`src/rtl/pc_sequencer.sv`:
```
// Program-counter sequencer for the call/return path: picks the next PC each enabled cycle
// and drives the return-address stack, tracking its depth and trapping over/underflow.
module pc_sequencer #(
  parameter int                ADDR_W      = 11,
  parameter int                STACK_DEPTH = 16,
  parameter logic [ADDR_W-1:0] RESET_VEC   = 'h000,
  parameter logic [ADDR_W-1:0] IRQ_VEC     = 'h004,
  localparam int               DEPTH_W     = $clog2(STACK_DEPTH) + 1
) (
  input  logic               clk,
  input  logic               reset,
  input  logic               en,
  input  logic [2:0]         op,
  input  logic [ADDR_W-1:0]  target,
  input  logic               cond,
  input  logic               irq_req,
  input  logic [ADDR_W-1:0]  stack_top,
  output logic [ADDR_W-1:0]  pc,
  output logic               push,
  output logic               pop,
  output logic [ADDR_W-1:0]  stack_in,
  output logic               irq_ack,
  output logic [DEPTH_W-1:0] depth,
  output logic               fault
);

  typedef enum logic {
    S_RUN   = 1'b0,
    S_FAULT = 1'b1
  } state_t;

  localparam logic [2:0] OP_NEXT = 3'b000;
  localparam logic [2:0] OP_JUMP = 3'b001;
  localparam logic [2:0] OP_CALL = 3'b010;
  localparam logic [2:0] OP_RET  = 3'b011;
  localparam logic [2:0] OP_SKIP = 3'b100;
  localparam logic [2:0] OP_HOLD = 3'b101;

  localparam logic [DEPTH_W-1:0] DEPTH_FULL = DEPTH_W'(STACK_DEPTH);

  state_t              state_q, state_d;
  logic [ADDR_W-1:0]   pc_q, pc_d;
  logic [DEPTH_W-1:0]  depth_q, depth_d;
  logic                fault_q, fault_d;
  logic                irq_ack_q, irq_ack_d;

  logic                active;
  logic                full;
  logic                empty;
  logic [ADDR_W-1:0]   pc_inc1;
  logic [ADDR_W-1:0]   pc_inc2;

  // Gating on reset keeps the stack strobes quiet in a reset cycle, so reset always wins.
  assign active  = reset && en && (state_q == S_RUN);
  assign full    = (depth_q == DEPTH_FULL);
  assign empty   = (depth_q == '0);
  assign pc_inc1 = pc_q + ADDR_W'(1);
  assign pc_inc2 = pc_q + ADDR_W'(2);

  always_comb begin
    state_d   = state_q;
    pc_d      = pc_q;
    depth_d   = depth_q;
    fault_d   = fault_q;
    irq_ack_d = 1'b0;
    push      = 1'b0;
    pop       = 1'b0;
    stack_in  = '0;

    if (active) begin
      if (irq_req) begin
        // Save the current pc so the interrupted instruction re-executes on return.
        if (full) begin
          fault_d = 1'b1;
          state_d = S_FAULT;
        end else begin
          push      = 1'b1;
          stack_in  = pc_q;
          pc_d      = IRQ_VEC;
          depth_d   = depth_q + DEPTH_W'(1);
          irq_ack_d = 1'b1;
        end
      end else begin
        case (op)
          OP_JUMP: pc_d = target;
          OP_CALL: begin
            if (full) begin
              fault_d = 1'b1;
              state_d = S_FAULT;
            end else begin
              push     = 1'b1;
              stack_in = pc_inc1;
              pc_d     = target;
              depth_d  = depth_q + DEPTH_W'(1);
            end
          end
          OP_RET: begin
            if (empty) begin
              fault_d = 1'b1;
              state_d = S_FAULT;
            end else begin
              pop     = 1'b1;
              pc_d    = stack_top;
              depth_d = depth_q - DEPTH_W'(1);
            end
          end
          OP_SKIP: pc_d = cond ? pc_inc2 : pc_inc1;
          OP_HOLD: pc_d = pc_q;
          default: pc_d = pc_inc1;
        endcase
      end
    end
  end

  always_ff @(posedge clk) begin
    if (!reset) begin
      state_q   <= S_RUN;
      pc_q      <= RESET_VEC;
      depth_q   <= '0;
      fault_q   <= 1'b0;
      irq_ack_q <= 1'b0;
    end else begin
      state_q   <= state_d;
      pc_q      <= pc_d;
      depth_q   <= depth_d;
      fault_q   <= fault_d;
      irq_ack_q <= irq_ack_d;
    end
  end

  assign pc      = pc_q;
  assign depth   = depth_q;
  assign fault   = fault_q;
  assign irq_ack = irq_ack_q;

endmodule

```
`config.mk`:
```
export PLATFORM = ihp-sg13g2
export DESIGN_NAME = pc_sequencer
export DESIGN_NICKNAME = d
export VERILOG_FILES = /design/src/rtl/pc_sequencer.sv
export SDC_FILE = /design/constraint.sdc
export NUM_CORES = 1
export LEC_CHECK = 0
export BUFFER_PORTS_ARGS = -buffer_cell sg13g2_buf_2
export CORE_ASPECT_RATIO = 1.5
export CORE_UTILIZATION = 60
export DETAILED_ROUTE_END_ITERATION = 8
export HOLD_SLACK_MARGIN = 0.15
export PLACE_DENSITY = 0.89
export REMOVE_ABC_BUFFERS = 1
export SYNTH_ARGS = -nofsm -noshare
export SYNTH_HDL_FRONTEND = slang
export SYNTH_SLANG_ARGS = --single-unit
export TNS_END_PERCENT = 10
```
`constraint.sdc`:
```
create_clock -name clk -period 3.7 [get_ports clk]
set_input_delay 0.555 -clock clk [delete_from_list [all_inputs] [get_ports clk]]
set_output_delay 0.555 -clock clk [all_outputs]
set_load 0.1 [all_outputs]
```
# --- Word level (Yosys, flattened, before mapping) ---
# Cells that the tools add are included.
word_totals:
  latchBits: 0
  memories: 0
  word_cells: 59
  in_bits: 30
  output_inout_bits: 31
  reg_bits: 19
  ramBits: 0
  rom_bits: 0
op_classes:
  n_mux: 30
  n_bitwise: 1
  mul: 0
  add_sub_neg: 4
  order_cmp: 0
  n_shift: 0
  n_eq_ne: 11
  n_reduce_logical: 8
  div_mod_pow: 0
ops:
  columns: ["cell", "count"]
  rows:
  - ["11-bit 2-to-1 mux", 10]
  - ["11-bit one-hot mux with 5 select lines", 1]
  - ["5-bit 2-to-1 mux", 3]
  - ["1-bit 2-to-1 mux", 13]
  - ["11-bit by 1-bit adder with 11-bit output, second input constant", 1]
  - ["11-bit by 2-bit adder with 11-bit output, second input constant", 1]
  - ["5-bit one-hot mux with 2 select lines", 1]
  - ["3-bit AND reduction", 3]
  - ["3-bit by 2-bit == test with 1-bit output, second input constant", 2]
  - ["3-bit == test, second input constant", 2]
  - ["2-bit inequality test, second input constant", 3]
  - ["3-bit inequality test, second input constant", 2]
  - ["5-bit by 1-bit adder with 5-bit output, second input constant", 1]
  - ["5-bit == test, second input constant", 1]
  - ["5-bit logical NOT", 1]
  - ["5-bit AND reduction", 1]
  - ["5-bit by 1-bit subtractor with 5-bit output, second input constant", 1]
  - ["1-bit one-hot mux with 2 select lines", 2]
  - ["3-bit by 1-bit == test with 1-bit output, second input constant", 1]
  - ["3-bit nonzero test", 1]
  - ["1-bit logical AND", 2]
  - ["1-bit NOT", 1]

# --- Longest topological paths before layout ---
# Gate-level depths: netlist (run 1).
depth:
  word_depth: 5
  ltp_mapped: 8
  mapped_depth_nobuf: 6

# --- Worst setup path after synthesis (run 1) ---
# No wires, ideal clock.
synth_timing:
  path_kind: "input-to-output"
  startpoint: "input port op[1]"
  endpoint: "output port stack_in[5]"
  arrival_ns: 2.048
  cell_stages: 5
  path_buffers: 1
  setup_slack_ns: 1.097
  required_ns: 3.145
  path_cell_list: "buf_4 > nand2b_2 > nor3_1 > nand3_1 > a221oi_1"
synth_between:
  elab_chain_len: 4
synth_lines:
  columns: ["item", "line", "rtl"]
  rows:
  - ["from (decl)", "13", "input logic [2:0] op,"]
  - ["3-bit by 2-bit == test with 1-bit output", "84", "case (op)"]
  - ["11-bit 2-to-1 mux", "84", null]
  - ["11-bit 2-to-1 mux", "71", "if (irq_req) begin"]
  - ["11-bit 2-to-1 mux", "70", "if (active) begin"]
  - ["to (decl)", "21", "output logic [ADDR_W-1:0] stack_in,"]
# Every way passes these cells.

# --- Final worst setup path (run 1) ---
layout_timing:
  startpoint: "input port op[2]"
  endpoint: "output port stack_in[6]"
# The elaborated chain is that of the path after synthesis.

==> impl_metrics.py, run 1 <==
metrics = {
    "outcome": {
        "status": "completed",
    },
    "clock_tree": {
        "hold_buffers": 0,
        "numCtsBuffers": 5,
        "cts_root_buf": "buf_4",
        "cts_setup_buffers": 0,
        "cts-resized-gates": 0,
        "htreeDepth": 2,
        "path_clk_slew_ns": 0.04,
        "insertion_delay_ns": 0.20,
        "cts_tree": "done",
        "clockBufferDepth": 2,
        "clock-sinks": 19,
    },
    "floorplan": {
        "fp.dieH_um": 132.2,
        "die_area_um2": 13200,
        "num_rows": 25,
        "core_um2": 6078,
        "start_util_pct": 62.21,
        "pin_count": 61,
        "n_tap_cell": 0,
        "die_w_um": 99.82,
    },
    "timing": {
        "skew_ns": 0.01348,
        "setup_violations": 0,
        "drv_slew": 0,
        "drv_fanout": 0,
        "finalHoldViolCount": 0,
        "rsz0062_at_grt": "false",
        "worst_slack_ns": 1.274,
        "fmax_mhz": 412.2,
        "worst_pin_slew_ns": 0.3288,
        "timing.final.crit_share_pct": 65.57,
        "fin_tns_setup_ns": 0,
        "relSlewSlack_pct": 86.89,
        "period_minus_slack_ns": 2.426,
    },
    "layout": {
        "final_common_cell": "buf_2",
        "n_fill_cell": 328,
        "num_antenna_cells": 0,
        "layout_common_cells": "buf_2, o21ai_1, nor2_1, a21oi_1, buf_1",
        "syn_to_final_growth_pct": 19.82,
        "drive_gt1_share_pct": 18.45,
        "layout.nets": 432,
        "layout.cells.non_filler": 401,
    },
    "yosys": {
        "netlist_area_um2": 3781,
        "synth.yosys.seq_area_share_pct": 24.62,
        "synthDistinctLibCells": 35,
        "postSynthCellCount": 311,
        "synth_seq_cells": 19,
        "synth_area_per_cell_um2": 12.16,
        "yosys_warnings": 1,
    },
    "routing": {
        "drt_iter0_drc": 234,
        "routed_wirelength_um": 9476,
        "wl_metal2_um": 5318,
        "drc_errors": 0,
        "firstDrtPassIters": 7,
        "wl_per_cell_um": 23.63,
        "metal3_length_um": 3063,
        "routed-via-count": 2568,
        "metal4_length_um": 1094,
        "viasPerCell": 6.404,
        "antenna_left": 0,
    },
    "grt": {
        "grt_max_degree": 9,
        "track_usage_pct": 10.20,
        "grt_pass1_wl_um": 14860,
        "grt_overflow": 0,
        "antenna_found_initial": 0,
        "grt_pass1_vias": 2353,
    },
    "setup_path": {
        "crit_type": "input pin to output port",
        "cp.arrival_ns": 1.87,
        "critPathCaptureType": "output port",
        "rrSetupSlack_ns": 2.01,
        "worstPathMaxFanout": 8,
        "cp.required_ns": 3.14,
        "start_kind": "input pin",
    },
    "placed_design": {
        "io_buffers": 60,
        "gp_congestion": 0.5029,
        "pre_cts_ws_ns": 1.298,
        "post-place-cells": 395,
        "hpwl_um": 7682,
    },
    "hold_path": {
        "min_path_type": "flop to flop",
    },
    "run": {
        "cap_violations": 0,
    },
    "power": {
        "power_mw": 0.4972,
        "vdd_drop_max_mv": 3.618,
        "leakagePower_nw": 113.9,
        "power.density_nw_per_um2": 109.7,
    },
}
[power by group]
part	switching [mW]	internal [mW]	total, mW
Sequential	0.00392	0.283	0.287
Clock	0.0524	0.0506	0.103
Combinational	0.0699	0.0372	0.107
Total	0.126	0.371	0.497
[critical path: stages]
cell and delay (ns):
buf_2 0.08, nand2b_2 0.17, nor3_1 0.25, and2_1 0.21
buf_1 0.15, a21oi_1 0.08, nand2b_1 0.09, o21ai_1 0.05
buf_2 0.23
[layer usage]
| metal | vias to the layer above | GRT usage, % | share of wire [%] |
|---|---|---|---|
| Metal2 | 1118 | 30.18 | 56 |
| Metal4 | 0 | 0.8214 | 12 |
| Metal1 | 1282 | - | - |
| Metal3 | 168 | 11.73 | 32 |
| Metal5 | - | 0 | 0 |
[through the flow]
stage	cell area [um2]	util, %	hold WS [ns]
global placement	4453	73.25	0.2865
detailed placement	4453	73.25	0.3044
CTS	4531	74.54	0.3158
global route	4531	74.54	0.3406
finish	4531	74.54	0.3124
floorplan	3734	-	0.2799
[registers in the layout (all words and copies together) (netlist names)]
signal and count:
depth 5, irq_ack 1, state_q 1, pc 11
fault 1
[layout make-up]
| cell class | instances | area [um2] | area share (%) |
|---|---|---|---|
| Clock inverter | 1 | 5.443 | 0.1201 |
| Sequential cell | 19 | 930.8 | 20.54 |
| Multi-Input combinational cell | 258 | 2584 | 57.03 |
| Clock buffer | 5 | 72.58 | 1.602 |
| Timing Repair Buffer | 84 | 718.5 | 15.86 |
| Tie cell | 19 | 137.9 | 3.044 |
| Inverter | 15 | 81.65 | 1.802 |
[cell families (layout without fill, tap and decap cells)]
family | count (synthesis) | after routing | synth area share, %
flip-flops | 19 | 19 | 24.62
other | 1 | 19 | 0.1920
multiplexers | 13 | 13 | 6.239
buffers and inverters | 33 | 105 | 6.863
AO/OA/AOI/OAI | 103 | 103 | 27.00
XOR/XNOR | 6 | 6 | 2.304
AND/OR/NAND/NOR | 136 | 136 | 32.78
[worst paths after layout]
check,to,from,cells after the start
setup / recovery,stack_in[6],op[2],9
hold / removal,fault,fault,2
setup reg to reg,pc[6],pc[0],8
hold reg to reg,fault,fault,2
[cells in the mapped netlist]
cell type / number / area, um2
a21o_1: 6 / 76.20
a21oi_1: 27 / 244.9
a21oi_2: 1 / 14.52
a221oi_1: 5 / 72.58
a22oi_1: 18 / 195.3
and2_1: 10 / 90.72
and3_1: 3 / 38.10
buf_1: 9 / 65.32
buf_2: 5 / 45.36
buf_4: 3 / 43.55
buf_8: 1 / 23.59
dfrbpq_1: 19 / 930.8
inv_1: 15 / 81.65
mux2_1: 13 / 235.9
nand2_1: 21 / 152.4
nand2_2: 2 / 21.77
nand2b_1: 7 / 63.50
nand2b_2: 2 / 29.03
nand3_1: 4 / 36.29
nand3b_1: 4 / 50.80
nand4_1: 5 / 54.43
nor2_1: 36 / 261.3
nor2_2: 2 / 21.77
nor2b_1: 10 / 90.72
nor3_1: 9 / 81.65
nor3_2: 1 / 16.33
nor4_1: 4 / 43.55
nor4_2: 1 / 21.77
o21ai_1: 46 / 417.3
or2_1: 8 / 72.58
or3_1: 5 / 63.50
or4_1: 2 / 29.03
tiehi: 1 / 7.258
xnor2_1: 5 / 72.58
xor2_1: 1 / 14.52
Note: power is estimated with default switching activity, not from simulation.
==> inputs of run 2 (changes only) <==
--- a/config.mk
+++ b/config.mk
@@ -7,10 +7,10 @@
 export LEC_CHECK = 0
 export BUFFER_PORTS_ARGS = -buffer_cell sg13g2_buf_2
 export CORE_ASPECT_RATIO = 1.5
-export CORE_UTILIZATION = 60
+export CORE_UTILIZATION = 56
 export DETAILED_ROUTE_END_ITERATION = 8
 export HOLD_SLACK_MARGIN = 0.15
-export PLACE_DENSITY = 0.89
+export PLACE_DENSITY = 0.84
 export REMOVE_ABC_BUFFERS = 1
 export SYNTH_ARGS = -nofsm -noshare
 export SYNTH_HDL_FRONTEND = slang
==> constraint.sdc (replaced) <==
create_clock -name clk -period 2.25 [get_ports clk]
set_input_delay 0.3375 -clock clk [delete_from_list [all_inputs] [get_ports clk]]
set_output_delay 0.3375 -clock clk [all_outputs]
set_load 0.1 [all_outputs]
==> run 2 against run 1 <==
Count of clock-buffer cells in the layout stayed put. Critical path depth is 2 lower. Combinational power is 68% higher. Setup slack worse by 1.0 ns. Critical endpoint is now stack_in[4]. Largest cell class unchanged. Largest power group unchanged.
==> impl_metrics.py, run 2 (synthesis gave the netlist of run 1 again) <==
metrics = {
    "placed_design": {
        "gp_congestion": 0.4972,
        "io_buffers": 60,
        "hpwl_um": 7932,
    },
    "floorplan": {
        "die_area_um2": 13850,
        "pin_count": 61,
        "fp.dieH_um": 135.6,
        "core_um2": 6557,
        "n_tap_cell": 0,
        "die_w_um": 102.1,
        "start_util_pct": 57.66,
        "num_rows": 26,
    },
    "setup_path": {
        "cpMaxStageDelayCell": "a21oi_1",
        "reg2regPathDepth": 7,
        "max_stage_delay_ns": 0.26,
        "rrSetupSlack_ns": 0.68,
        "r2r_start": "pc[0]",
        "crit_chain": "nand3b_1 -> a21oi_1 -> and2_1 -> buf_1 -> nand4_1 -> o21ai_1 -> buf_2",
        "crit_family": "simple AND/OR/NAND/NOR gates",
        "start_kind": "flop",
        "cp.arrival_ns": 1.66,
        "worstPathMaxFanout": 8,
        "crit_type": "flop to output port",
        "cp.required_ns": 1.91,
        "timing.rr.end": "pc[6]",
        "path_buf_inv": 2,
        "critPathCaptureType": "output port",
    },
    "outcome": {
        "status": "completed",
    },
    "layout": {
        "layout_common_cells": "buf_2, o21ai_1, nor2_1, a21oi_1, buf_1",
        "final_common_cell": "buf_2",
        "layout.nets": 433,
        "drive_gt1_share_pct": 18.66,
        "post-route-util_pct": 69.45,
        "syn_to_final_growth_pct": 20.44,
        "num_antenna_cells": 0,
        "largest_reg_flops": 11,
    },
    "clock_tree": {
        "insertion_delay_ns": 0.19,
        "cts_setup_buffers": 0,
        "cts-resized-gates": 0,
        "numCtsBuffers": 5,
        "htreeDepth": 2,
        "clock-sinks": 19,
        "cts_root_buf": "buf_4",
        "path_clk_slew_ns": 0.05,
        "cts_tree": "done",
        "hold_buffers": 0,
        "clockBufferDepth": 2,
    },
    "power": {
        "leakagePower_nw": 137.6,
        "vdd_drop_max_mv": 1.308,
        "power_mw": 0.8218,
        "power.density_nw_per_um2": 180.5,
    },
    "timing": {
        "setup_violations": 0,
        "fmax_mhz": 500.6,
        "period_minus_slack_ns": 1.998,
        "finalHoldViolCount": 0,
        "drv_fanout": 0,
        "relSlewSlack_pct": 87.38,
        "worst_pin_slew_ns": 0.3165,
        "rsz0062_at_grt": "false",
        "timing.final.crit_share_pct": 88.79,
        "fin_worst_hold_slack_ns": 0.2959,
        "skew_ns": 0.009292,
        "drv_slew": 0,
        "fin_tns_setup_ns": 0,
    },
    "grt": {
        "grt_overflow": 0,
        "antenna_found_initial": 0,
        "grt_max_degree": 9,
        "track_usage_pct": 9.955,
        "grt_pass1_wl_um": 15410,
        "grt_pass1_vias": 2450,
    },
    "routing": {
        "drt_iter0_drc": 225,
        "routed-via-count": 2593,
        "firstDrtPassIters": 4,
        "viasPerCell": 6.450,
        "routed_wirelength_um": 9823,
        "wl_per_cell_um": 24.44,
        "antenna_left": 0,
        "drc_errors": 0,
    },
    "run": {
        "cap_violations": 0,
    },
    "hold_path": {
        "holdPathEnd": "fault",
        "whs_path_depth": 2,
        "hold_start": "fault",
        "min_path_type": "flop to flop",
    },
}
## run 2: worst reg2reg max path, stage delays in order, from the launching register on
cell and delay [ns]:
dfrbpq_1 0.18, buf_1 0.15, nor2_1 0.29, or4_1 0.19, mux2_1 0.17, nor4_1 0.21
a22oi_1 0.12, o21ai_1 0.11
## run 2: where the power goes
group	internal (mW)	switching [mW]
sequential	0.465	0.00634
clock	0.0832	0.0870
combinational	0.0619	0.118
## run 2: how the worst max path moves through the flow
stage,slack (ns),start,cells after the start,endpoint
after floorplan,-0.23,pc[0],4,stack_in[5]
after global placement,0.35,op[2],8,stack_in[4]
final,0.25,state_q,7,stack_in[4]
after global routing,0.12,state_q,7,stack_in[4]
after detailed placement,0.29,op[2],8,stack_in[4]
after CTS,0.26,state_q,7,stack_in[4]
## run 2: area by class of cell
class | count | area (um2)
clock buffers | 5 | 72.58
inverters | 15 | 81.65
repair buffers | 85 | 742.1
flip-flops and latches | 19 | 930.8
fillers | 384 | 2003
tie cells | 19 | 137.9
clock inverters | 1 | 5.443
multi-input cells | 258 | 2584
## run 2: per-layer routing
layer | track usage (%) | up-vias | wire length, um
Metal2 | 31.07 | 1143 | 5394
Metal5 | 0 | - | 0
Metal3 | 11.19 | 167 | 3403
Metal1 | - | 1283 | -
Metal4 | 1.072 | 0 | 1025
## run 2: through the flow
| step | setup WS (ns) | cell area [um2] | std cells |
|---|---|---|---|
| floorplan | -0.2272 | 3734 | 311 |
| global placement | 0.3474 | 4476 | 396 |
| detailed placement | 0.2892 | 4476 | 396 |
| CTS | 0.2617 | 4554 | 402 |
| global route | 0.1170 | 4554 | 402 |
| finish | 0.2523 | 4554 | 402 |
==> inputs of run 3 (changes only) <==
--- a/config.mk
+++ b/config.mk
@@ -10,7 +10,8 @@
 export CORE_UTILIZATION = 56
 export DETAILED_ROUTE_END_ITERATION = 8
 export HOLD_SLACK_MARGIN = 0.15
-export PLACE_DENSITY = 0.84
+export MAX_ROUTING_LAYER = Metal4
+export PLACE_DENSITY = 0.94
 export REMOVE_ABC_BUFFERS = 1
 export SYNTH_ARGS = -nofsm -noshare
 export SYNTH_HDL_FRONTEND = slang
==> run 3 against run 2 <==
Cell area up 0.12%. Sequential share of layout area about the same. Clock skew down 0.00083 ns. Total power down 0.11%. Via count down 0.85%. Sequential power about the same. Critical path type unchanged.
==> impl_metrics.py, run 3 (synthesis gave the netlist of run 1 again) <==
metrics = {
    "hold_path": {
        "hold_start": "fault",
        "holdPathEnd": "fault",
        "min_path_type": "flop to flop",
        "whs_path_depth": 2,
    },
    "timing": {
        "drv_slew": 0,
        "period_minus_slack_ns": 2.008,
        "relSlewSlack_pct": 87.38,
        "skew_ns": 0.008461,
        "finalHoldViolCount": 0,
        "fmax_mhz": 498.1,
        "worst_pin_slew_ns": 0.3164,
        "setup_violations": 0,
        "rsz0062_at_grt": "false",
        "drv_fanout": 0,
        "timing.final.crit_share_pct": 89.23,
    },
    "layout": {
        "post-route-util_pct": 69.54,
        "layout.cells.non_filler": 403,
        "num_antenna_cells": 0,
        "layout_common_cells": "buf_2, o21ai_1, nor2_1, a21oi_1, buf_1",
        "syn_to_final_growth_pct": 20.59,
        "regArea_um2": 930.8,
        "n_fill_cell": 356,
        "largest_reg_flops": 11,
        "multi_input_area_um2": 2584,
        "drive_gt1_share_pct": 18.36,
        "layout.nets": 434,
        "final_common_cell": "buf_2",
    },
    "clock_tree": {
        "path_clk_slew_ns": 0.05,
        "hold_buffers": 0,
        "clock-sinks": 19,
        "cts_setup_buffers": 0,
        "numCtsBuffers": 5,
        "clockBufferDepth": 2,
        "cts_root_buf": "buf_4",
        "insertion_delay_ns": 0.20,
        "cts-resized-gates": 0,
        "cts_tree": "done",
        "htreeDepth": 2,
    },
    "grt": {
        "grt_overflow": 0,
        "antenna_found_initial": 0,
        "grt_max_degree": 9,
        "grt_pass1_wl_um": 15450,
        "grt_pass1_vias": 2361,
        "track_usage_pct": 14.19,
    },
    "floorplan": {
        "core_um2": 6557,
        "num_rows": 26,
        "fp.dieH_um": 135.6,
        "die_w_um": 102.1,
        "n_tap_cell": 0,
        "pin_count": 61,
        "start_util_pct": 57.66,
        "die_area_um2": 13850,
    },
    "setup_path": {
        "timing.rr.end": "pc[6]",
        "path_buf_inv": 2,
        "crit_type": "flop to output port",
        "max_stage_delay_ns": 0.27,
        "rrSetupSlack_ns": 0.62,
        "crit_chain": "buf_1 -> nand2_2 -> nor3_1 -> and2_1 -> nor2_1 -> o21ai_1 -> nand2_1 -> buf_2",
        "start_kind": "flop",
        "cpMaxStageDelayCell": "nor3_1",
        "crit_start": "pc[1]",
        "r2r_start": "pc[1]",
        "cp.arrival_ns": 1.67,
        "critPathCaptureType": "output port",
        "crit_family": "simple AND/OR/NAND/NOR gates",
        "worstPathMaxFanout": 8,
        "reg2regPathDepth": 7,
        "cp.required_ns": 1.91,
    },
    "placed_design": {
        "gp_congestion": 0.6193,
        "hpwl_um": 8048,
        "post-place-cells": 397,
        "io_buffers": 60,
    },
    "routing": {
        "drt_iter0_drc": 334,
        "wl_per_cell_um": 24.49,
        "firstDrtPassIters": 4,
        "antenna_left": 0,
        "drc_errors": 0,
        "viasPerCell": 6.380,
        "routed-via-count": 2571,
        "routed_wirelength_um": 9871,
    },
    "run": {
        "cap_violations": 0,
    },
    "power": {
        "leakagePower_nw": 144.8,
        "vdd_drop_max_mv": 1.757,
        "power.density_nw_per_um2": 180.0,
        "power_mw": 0.8209,
    },
    "outcome": {
        "status": "completed",
    },
}
-- run 3: cell types whose count changed in the layout (fill, tap and decap cells not counted), sizes merged --
| cell | before | now |
|---|---|---|
| buf | 90 | 91 |
-- run 3: area by class of cell --
type,count,share of cell area (%)
clock buffer,5,1.592
clock inverter,1,0.1194
inverter,15,1.791
multi-input combinational,258,56.67
sequential,19,20.41
tie,19,3.024
timing repair buffer,86,16.39
-- run 3: worst max path at each step --
stage	cells past startpoint	endpoint
after global routing	8	stack_in[9]
after CTS	8	stack_in[9]
after detailed placement	8	stack_in[7]
after floorplan	4	stack_in[5]
after global placement	8	stack_in[8]
final	8	stack_in[9]
-- run 3: worst min-delay path, delay by kind of cell, from the launching register on --
kind	cells	cell delay (ns)
DFF	1	0.18
AOI/OAI and AO/OA	1	0.05
and+or+nand+nor	1	0.03
-- run 3: per-stage QoR --
step                      setup TNS, ns  hold WS (ns)  instance area, um2  setup WS (ns)
after floorplan                 -0.5036        0.2799                3734        -0.2272
after global placement                0        0.2760                4482         0.3762
after detailed placement              0        0.2768                4482         0.3070
after CTS                             0        0.2886                4560         0.2878
after global routing                  0        0.3165                4560         0.1330
final                                 0        0.2864                4560         0.2423
-- run 3: layer usage --
metal	vias to the layer above	global-route usage, %	wire [um]
Metal1	1287	-	-
Metal2	1097	31.95	5452
Metal3	187	11.03	3286
Metal4	0	0.9615	1132
Metal5	-	-	0
-- run 3: power breakdown --
| group | total (mW) | switching [mW] | internal (mW) |
|---|---|---|---|
| clock network | 0.170 | 0.0869 | 0.0832 |
| logic | 0.179 | 0.117 | 0.0619 |
| registers | 0.472 | 0.00649 | 0.466 |
